## config.mk

```make
export PLATFORM = asap7
export DESIGN_NAME = bit_serial_adder_flat
export DESIGN_NICKNAME = d
export VERILOG_FILES = /design/src/rtl/bit_serial_adder_if.sv /design/src/rtl/bit_serial_adder.sv /design/src/flat_wrapper.sv
export SDC_FILE = /design/constraint.sdc
export NUM_CORES = 1
export LEC_CHECK = 0
export BUFFER_PORTS_ARGS = -buffer_cell BUFx4_ASAP7_75t_R
export CAP_MARGIN = 10
export CELL_PAD_IN_SITES_DETAIL_PLACEMENT = 0
export CELL_PAD_IN_SITES_GLOBAL_PLACEMENT = 1
export CORE_MARGIN = 1
export CORE_UTILIZATION = 40
export CORNER = TC
export CTS_CLUSTER_DIAMETER = 25
export DETAILED_ROUTE_END_ITERATION = 7
export HOLD_SLACK_MARGIN = 12.0
export PLACE_DENSITY_LB_ADDON = 0.1
export SKIP_CTS_REPAIR_TIMING = 1
export SYNTH_ARGS = -nofsm -noshare
export SYNTH_HDL_FRONTEND = slang
export SYNTH_SLANG_ARGS = --single-unit
```

## constraint.sdc

```tcl
# times in ps, capacitances in fF
create_clock -name clk -period 260 [get_ports clk]
set_input_delay 52 -clock clk [delete_from_list [all_inputs] [get_ports clk]]
set_output_delay 52 -clock clk [all_outputs]
set_load 0.5 [all_outputs]
```

## src/rtl/bit_serial_adder_if.sv

```systemverilog
// Handshake bundle for bit_serial_adder: operand request side and result side.
// Latency: none (wires only).
// Backpressure: in_ready/out_ready carry it; the interface adds no storage.
interface bit_serial_adder_if #(
   parameter int WIDTH = 8
);
   logic             in_valid;
   logic             in_ready;
   logic [WIDTH-1:0] op_a;
   logic [WIDTH-1:0] op_b;
   logic             cin;
   logic             out_valid;
   logic             out_ready;
   logic [WIDTH-1:0] sum;
   logic             cout;
   logic             busy;

   // Producer/consumer side (drives operands, accepts results).
   modport master (
      output in_valid, op_a, op_b, cin, out_ready,
      input  in_ready, out_valid, sum, cout, busy
   );

   // Adder side.
   modport slave (
      input  in_valid, op_a, op_b, cin, out_ready,
      output in_ready, out_valid, sum, cout, busy
   );
endinterface

```

## src/rtl/bit_serial_adder.sv

```systemverilog
// Bit-serial WIDTH-bit adder: one full_add cell fed LSB first, carry held in a flop.
// Latency: result valid WIDTH cycles after the operand handshake.
// Backpressure: holds the result in DONE until out_ready; in_ready only while IDLE.

// One-bit full adder cell.
module full_add (
   input  logic a,
   input  logic b,
   input  logic ci,
   output logic so,
   output logic co
);
   assign so = a ^ b ^ ci;
   assign co = (a & b) | (ci & (a ^ b));
endmodule

module bit_serial_adder #(
   parameter int WIDTH = 8
) (
   input logic               clk,
   input logic               rst,
   bit_serial_adder_if.slave bus
);
   localparam int CW = (WIDTH > 2) ? $clog2(WIDTH) : 1;

   typedef enum logic [1:0] {
      IDLE = 2'd0,
      RUN  = 2'd1,
      DONE = 2'd2
   } state_t;

   state_t           state_q, state_d;
   logic [WIDTH-1:0] a_q, a_d;
   logic [WIDTH-1:0] b_q, b_d;
   logic [WIDTH-1:0] s_q, s_d;
   logic             carry_q, carry_d;
   logic [CW-1:0]    cnt_q, cnt_d;
   logic             fa_so;
   logic             fa_co;
   logic             last_bit;

   // The single adder cell always sees the current LSBs and the running carry.
   full_add u_fa (
      .a  (a_q[0]),
      .b  (b_q[0]),
      .ci (carry_q),
      .so (fa_so),
      .co (fa_co)
   );

   assign last_bit = (cnt_q == CW'(WIDTH - 1));

   // Next-state and datapath update; everything holds unless the state says otherwise.
   always_comb begin
      state_d = state_q;
      a_d     = a_q;
      b_d     = b_q;
      s_d     = s_q;
      carry_d = carry_q;
      cnt_d   = cnt_q;
      case (state_q)
         IDLE: begin
            if (bus.in_valid) begin
               a_d     = bus.op_a;
               b_d     = bus.op_b;
               carry_d = bus.cin;
               s_d     = '0;
               cnt_d   = '0;
               state_d = RUN;
            end
         end
         RUN: begin
            a_d     = a_q >> 1;
            b_d     = b_q >> 1;
            s_d     = {fa_so, s_q[WIDTH-1:1]};
            carry_d = fa_co;
            // Counter parks on the last index so it cannot wrap for power-of-two widths.
            if (last_bit) begin
               state_d = DONE;
            end else begin
               cnt_d = cnt_q + CW'(1);
            end
         end
         DONE: begin
            if (bus.out_ready) begin
               state_d = IDLE;
            end
         end
         default: begin
            state_d = IDLE;
         end
      endcase
   end

   // State and datapath registers with synchronous reset taking priority.
   always_ff @(posedge clk) begin
      if (rst) begin
         state_q <= IDLE;
         a_q     <= '0;
         b_q     <= '0;
         s_q     <= '0;
         carry_q <= 1'b0;
         cnt_q   <= '0;
      end else begin
         state_q <= state_d;
         a_q     <= a_d;
         b_q     <= b_d;
         s_q     <= s_d;
         carry_q <= carry_d;
         cnt_q   <= cnt_d;
      end
   end

   // Outputs come straight from registers; no input reaches an output combinationally.
   assign bus.in_ready  = (state_q == IDLE);
   assign bus.out_valid = (state_q == DONE);
   assign bus.busy      = (state_q != IDLE);
   assign bus.sum       = s_q;
   assign bus.cout      = carry_q;
endmodule
```

## src/flat_wrapper.sv

```systemverilog
// flat-port wrapper written by rule: the top's interface ports become plain ports
module bit_serial_adder_flat 
#(
   parameter int WIDTH = 8
)
  (clk, rst, bus_in_valid, bus_op_a, bus_op_b, bus_cin, bus_out_ready, bus_in_ready, bus_out_valid, bus_sum, bus_cout, bus_busy);
  bit_serial_adder_if #(.WIDTH(WIDTH)) bus_i ();
  input logic clk;
  input logic rst;
  input wire logic [$bits(bus_i.in_valid)-1:0] bus_in_valid;
  input wire logic [$bits(bus_i.op_a)-1:0] bus_op_a;
  input wire logic [$bits(bus_i.op_b)-1:0] bus_op_b;
  input wire logic [$bits(bus_i.cin)-1:0] bus_cin;
  input wire logic [$bits(bus_i.out_ready)-1:0] bus_out_ready;
  output wire logic [$bits(bus_i.in_ready)-1:0] bus_in_ready;
  output wire logic [$bits(bus_i.out_valid)-1:0] bus_out_valid;
  output wire logic [$bits(bus_i.sum)-1:0] bus_sum;
  output wire logic [$bits(bus_i.cout)-1:0] bus_cout;
  output wire logic [$bits(bus_i.busy)-1:0] bus_busy;
  assign bus_i.in_valid = bus_in_valid;
  assign bus_i.op_a = bus_op_a;
  assign bus_i.op_b = bus_op_b;
  assign bus_i.cin = bus_cin;
  assign bus_i.out_ready = bus_out_ready;
  assign bus_in_ready = bus_i.in_ready;
  assign bus_out_valid = bus_i.out_valid;
  assign bus_sum = bus_i.sum;
  assign bus_cout = bus_i.cout;
  assign bus_busy = bus_i.busy;
  bit_serial_adder #(.WIDTH(WIDTH)) u_core (.clk(clk), .rst(rst), .bus(bus_i));
endmodule
```

==> impl_results.md, run 1 <==
* Via Count at between 1k and 1.5k
* RSZ-0062 raised after global routing: yes
* CTS Buf Count at 5
* Total global routing track utilization at 5.737%
* Initial core utilization at about 42%
* Placer Congestion at about 0.53
* CP startpoint kind: flip-flop
* LEAKAGE at about 24 nW
* GR Overflow Total at 0
* FILL cells at between 200 and 300
* Initial DRC count at 21
* Wire length per cell at 1.649 µm
* Die width at ~9.3 µm
* Post-synth net total at ~170
* Routed M4 length at about 32 µm
* Setup WS post-layout at approximately 7.2 ps
* PD cells at around 11,000 nW/µm²
* Bufs on Longest Clock Path at 2
* Clock latency on the worst-skew pair at between 50 and 60 ps
* Die Height at 9.304 µm
* # IOs at 33
* Avg Cell Area, Syn at 0.1462 µm²
* Final setup viols at 0
* First-pass GRT wire length at 634 µm
* Overall power at ~0.3 mW
* Die area at a little under 90 µm²
* M3 WL at around 180 µm
* Tmin final at roughly 250 ps
* CP Class: reg2out
* Clock Skew at roughly 5.1 ps
* Post-DP HPWL at ~280 µm
* HP Class: in2reg
* Utilization after layout at 53.07%
* Dpl cells at between 200 and 250
* Mapped cell area at roughly 21 µm²
* Vias in the first global route at around 1.5k
* Fin crit share at 97.23%
* Final wirelength at 394 µm
* Worst VDD drop at between 2000 and 2500 µV
* Pin count of the biggest net entering global routing at 33
* Pre-CTS WS at 46.76 ps
* Max frequency at just under 4 GHz
* Core region area at 50.80 µm²
* Yosys reg bits at 30
* Critical Path RT at roughly 210 ps
* Netlist cell types at 25
* Share of cells above drive strength 1 at roughly 47%
* Crit path DAT at ~200 ps
* Clock Pin Slew Worst Setup and Hold Paths at between 30 and 40 ps
* Post-place instance area at between 20 and 30 µm²
* Rows at 26
* Seq/Total Area, Yosys at between 40% and 50%
* CP max FO at 4
* Max_slew headroom at between 60% and 70%
* Antenna Nets Post-Route at 0
* Post-Layout Cell Count at roughly 240
* M2 WL at roughly 160 µm
* Clock sinks at 30
* Area grow syn2layout at 26.30%
* N_diodes at 0
* Nets at 208
* Vias per cell at about 6
* Slew @ Worst Pin at approximately 110 ps
* Commonest non-fill, non-tap cell in the layout: BUFx4
* Max Slew Vio Count at 0
* Area of the multi-input gates at between 10 and 15 µm²
* TNS Setup at 0 ps
* Buffers on Ports at 32
* Mapped Cells at 146
* Max-capacitance violation count at 0
* Hold Slack at ~28 ps
* Sequential Area at approximately 9 µm²
* TritonRoute pass-1 iters at 3
* Ys Warns at 1
* Most frequent cells in the layout: BUFx4, DFFHQNx1, NAND2x1
* Drc violations at 0
* Critical path capture point type: output port
* CTS tree: done
* Final Hold Viols at 0
* Clock Tree Root: BUFx2
* H-tree Lvls at 2
* Status: completed
* Design area at around 27 µm²
critical path, cell delays in order (launching register included):
cell and delay (ps):
DFFHQNx1 65, BUFx3 29, NAND2x1 16, INVx2 13, BUFx4 27
sequential cells by signal, summed over array words and instances (netlist names):
| register | flops |
|---|---|
| u_core.a_q | 8 |
| u_core.b_q | 8 |
| u_core.bus.sum | 8 |
| u_core.cnt_q | 3 |
| u_core.state_q | 2 |
| u_core.bus.cout | 1 |
metal layers:
layer | vias to the layer above | track usage (%) | part of all wire, %
M1 | 593 | - | -
M6 | 0 | 0 | 0
M5 | 0 | 2.790 | 5.3
M2 | 800 | 12.05 | 40
M4 | 25 | 2.766 | 8.1
M7 | - | 0 | 0
M3 | 58 | 10.60 | 46
Yosys cell counts:
library cell	n	area [µm²]
INVx3	1	0.07290
INVx2	1	0.05832
NAND2x1	18	1.575
BUFx6f	4	0.5832
AND3x1	2	0.1750
OR2x2	1	0.08748
AO21x1	2	0.1750
NOR2x1	1	0.08748
OR4x1	1	0.1021
BUFx3	5	0.4374
FAx1	1	0.2041
INVx1	14	0.6124
AOI211x1	1	0.1750
OAI22x1	1	0.1458
AND2x4	5	0.7290
BUFx2	4	0.2916
OAI21x1	3	0.3499
AND2x2	5	0.4374
DFFHQNx1	30	8.748
AOI21x1	2	0.2333
AO32x1	8	0.9331
AOI221x1	14	2.858
OR3x1	2	0.1750
OA21x2	16	1.633
OA211x2	4	0.4666
final timing paths:
check,from,end,slack [ps],cells past startpoint
setup reg to reg,u_core.state_q[1],u_core.b_q[1],29,6
hold / removal,bus_out_ready,u_core.state_q[1],28,3
setup / recovery,u_core.state_q[0],bus_in_ready,7,4
hold reg to reg,u_core.b_q[1],u_core.b_q[1],58,1
kinds of logic (layout without fill, tap and decap cells):
kind of cell               after synthesis  after routing  synth area share [%]
and+or+nand+nor                         35             35                 15.78
adders and majority gates                1              1                0.9563
DFF                                     30             30                 40.98
buffers and inverters                   29             70                 9.631
AOI/OAI and AO/OA                       51             51                 32.65
layout make-up:
cell class / instances / area share, %
clock buffers: 7 / 2.866
clock inverters: 1 / 0.2704
inverters: 16 / 2.758
multi-input cells: 87 / 39.10
flip-flops and latches: 30 / 32.50
well taps: 52 / 5.625
repair buffers: 46 / 16.87
where the power goes:
| group | leakage [nW] | switching [mW] | total (mW) | internal, mW |
|---|---|---|---|---|
| clock | 1.03 | 0.0487 | 0.102 | 0.0532 |
| sequential | 6.77 | 0.00580 | 0.151 | 0.145 |
| combinational | 16.2 | 0.0259 | 0.0533 | 0.0274 |
| total | 24.0 | 0.0804 | 0.306 | 0.226 |
No activity file was read; power rests on OpenSTA's default activity.
==> inputs of run 2 (changes only) <==
--- a/config.mk
+++ b/config.mk
@@ -12,6 +12,7 @@
 export CORE_MARGIN = 1
 export CORE_UTILIZATION = 40
 export CORNER = TC
+export CTS_BUF_LIST = BUFx4_ASAP7_75t_R
 export CTS_CLUSTER_DIAMETER = 25
 export DETAILED_ROUTE_END_ITERATION = 7
 export HOLD_SLACK_MARGIN = 12.0
@@ -19,4 +20,6 @@
 export SKIP_CTS_REPAIR_TIMING = 1
 export SYNTH_ARGS = -nofsm -noshare
 export SYNTH_HDL_FRONTEND = slang
+export SYNTH_HIERARCHICAL = 1
+export SYNTH_MINIMUM_KEEP_SIZE = 0
 export SYNTH_SLANG_ARGS = --single-unit
==> run 2 against run 1 <==
Register-to-register slack worse by 3 ps. Utilization down 0.17 points. Die area fell by 0.79%. Sequential cell count is the same. Sequential share of layout area grew 0.11 points. Synthesized cell count up 2.1%. Worst hold slack lost 1.4 ps. Clock power is 11% lower.
==> impl_results.md, run 2 <==
* Status: completed (unchanged)
* Die area at 85.88 µm² (was 86.56 µm²)
* Final Hold Viols at 0 (unchanged)
* Post-Layout Cell Count at 240 (was 239)
* Clock Pin Slew Worst Setup and Hold Paths at 20 ps (was 30 ps)
* Post-place instance area at 25.30 µm² (was 25.49 µm²)
* Antenna Nets Post-Route at 0 (unchanged)
* Final wirelength at 397 µm (was 394 µm)
* Utilization after layout at 52.90% (was 53.07%)
* Max frequency at 3.957 GHz (was 3.956 GHz)
* Synth top area cells: DFFHQNx1, AOI221x1, OA21x2 (unchanged)
* R2R Path Start: u_core/state_q[1] (was u_core.state_q[1])
* N_diodes at 0 (unchanged)
* Via Count at 1,473 (was 1,476)
* Vias in the first global route at 1,437 (was 1,481)
* Design area at 26.87 µm² (was 26.96 µm²)
* Min-Delay Path Depth at 3 (unchanged)
* M3 WL at 186 µm (was 182 µm)
* LEAKAGE at 24.05 nW (was 23.96 nW)
* Ys Warns at 34 (was 1)
* Pin count of the biggest net entering global routing at 18 (was 33)
* Drc violations at 0 (unchanged)
* Routed M4 length at 29 µm (was 32 µm)
* Core region area at 50.80 µm² (unchanged)
* Fin crit share at 97.20% (was 97.23%)
* Clock Tree Root: BUFx4 (was BUFx2)
* Die width at 9.267 µm (was 9.304 µm)
* Clock sinks at 30 (unchanged)
* Hold_sp: bus_out_ready (unchanged)
* Yosys reg bits at 30 (unchanged)
* M2 WL at 161 µm (was 157 µm)
* Overall power at 0.2960 mW (was 0.3063 mW)
* Most frequent cells in the layout: BUFx4, DFFHQNx1, NAND2x1 (unchanged)
* Tmin final at 252.7 ps (was 252.8 ps)
* Nets at 209 (was 208)
* Final setup viols at 0 (unchanged)
* Share of the synthesized area in the top cell type at 41.41% (was 40.98%)
* Bufs on Longest Clock Path at 2 (unchanged)
* FILL cells at 260 (was 274)
* TritonRoute pass-1 iters at 3 (unchanged)
* Worst Setup SP: u_core/state_q[1] (was u_core.state_q[0])
* Max-capacitance violation count at 0 (unchanged)
* Dpl cells at 226 (was 224)
* Hold Slack at 26.11 ps (was 27.53 ps)
* Reg2reg path depth at 5 (was 6)
* Avg Cell Area, Syn at 0.1418 µm² (was 0.1462 µm²)
* CTS Buf Count at 5 (unchanged)
* Post-synth net total at 171 (was 168)
* Post-DP HPWL at 284.7 µm (was 280.1 µm)
* Initial DRC count at 13 (was 21)
* Rows at 26 (unchanged)
* Seq/Total Area, Yosys at 41.41% (was 40.98%)
* Crit path DAT at 201 ps (about the same)
* First-pass GRT wire length at 638 µm (was 634 µm)
* Commonest non-fill, non-tap cell in the layout: BUFx4 (unchanged)
* Total global routing track utilization at 5.885% (was 5.737%)
* Cell accounting for the most synthesized area: DFFHQNx1 (unchanged)
* Vias per cell at 6.138 (was 6.176)
* Share of cells above drive strength 1 at 47.87% (was 47.06%)
* Area grow syn2layout at 27.19% (was 26.30%)
* Clock Skew at 2.872 ps (was 5.051 ps)
* RSZ-0062 raised after global routing: no (was yes)
* Max_slew headroom at 66.45% (was 65.13%)
* CP startpoint kind: flip-flop (unchanged)
* Slew @ Worst Pin at 107.4 ps (was 111.6 ps)
* HP Class: in2reg (unchanged)
* Post-synth ARST share at 0% (unchanged)
* Commonest cells in the netlist: DFFHQNx1, NAND2x1, OA21x2 (unchanged)
* PD cells at 11,010 nW/µm² (was 11,360 nW/µm²)
* Most frequent cell after synthesis: DFFHQNx1 (unchanged)
* CP Class: reg2out (unchanged)
* Netlist cell types at 24 (was 25)
* Critical path capture point type: output port (unchanged)
* Initial core utilization at 41.59% (was 42.02%)
* Placer Congestion at 0.5227 (was 0.5269)
* Mapped Cells at 149 (was 146)
* # IOs at 33 (unchanged)
* Wire length per cell at 1.654 µm (was 1.649 µm)
* GR Overflow Total at 0 (unchanged)
* Critical Path RT at 208 ps (about the same)
* Worst VDD drop at 1922 µV (was 2330 µV)
* CTS tree: done (unchanged)
* Die Height at 9.267 µm (was 9.304 µm)
* Primary FF master, synth: DFFHQNx1 (unchanged)
* CP max FO at 6 (was 4)
* Buffers on Ports at 32 (unchanged)
* Mapped cell area at 21.13 µm² (was 21.35 µm²)
* Max Slew Vio Count at 0 (unchanged)
* Clock latency on the worst-skew pair at 53 ps (was 51 ps)
* H-tree Lvls at 2 (unchanged)
==> run 2: cell types whose count changed in the layout (fill, tap and decap cells not counted), moves of 4 or more <==
cell	previous run	this run
BUFx2	5	0
AND2x2	5	9
AND2x4	5	1
BUFx3	13	9
BUFx4	32	36
==> run 2: logic make-up (layout without fill, tap and decap cells) <==
family          after synthesis  in the layout  share of synthesized area [%]
compound gates               51             51                          32.37
fa+ha+maj                     1              1                         0.9662
buf+inv                      31             70                          9.938
flops                        30             30                          41.41
simple gates                 36             36                          15.32
==> run 2: final cells by class <==
cell class                 count  area [µm²]  share of cell area, %
timing repair buffer          44       4.520                  16.82
tap                           52       1.516                  5.643
inverter                      18      0.9477                  3.527
clock inverter                 2      0.1166                 0.4341
multi-input combinational     88       10.40                  38.69
sequential                    30       8.763                  32.61
clock buffer                   6      0.6124                  2.279
==> run 2: per-layer routing <==
metal / vias to the layer above / GRT usage, % / share of wire (%)
M1: 599 / - / -
M2: 780 / 11.81 / 41
M3: 71 / 11.28 / 47
M4: 23 / 3.163 / 7.3
M5: 0 / 2.613 / 4.8
M6: 0 / 0 / 0
M7: - / 0 / 0
==> run 2: power by group <==
| group | internal [mW] | total (mW) | leakage, nW | switching (mW) |
|---|---|---|---|---|
| Clock | 0.0433 | 0.0903 | 0.819 | 0.0470 |
| Combinational | 0.0273 | 0.0537 | 16.5 | 0.0264 |
| Sequential | 0.146 | 0.152 | 6.77 | 0.00600 |
| Total | 0.217 | 0.296 | 24.1 | 0.0794 |
==> run 2: stage by stage <==
stage / setup WS, ps / setup TNS (ps)
2_1_floorplan: 47.77 / 0
3_3_place_gp: 30.17 / 0
3_5_place_dp: 26.39 / 0
4_1_cts: -29.18 / -67.92
5_1_grt: 1.730 / 0
6_report: 7.292 / 0
==> run 2: critical path: stages, from the launching register on <==
cell and delay, ps:
DFFHQNx2 76, BUFx6f 29, INVx4 9, AND2x4 18, BUFx4f 15
==> run 2: final timing paths <==
check,end,slack [ps]
max,bus_out_valid,7
min reg2reg,u_core/a_q[0],60
min,u_core/state_q[1],26
max reg2reg,u_core/b_q[2],26
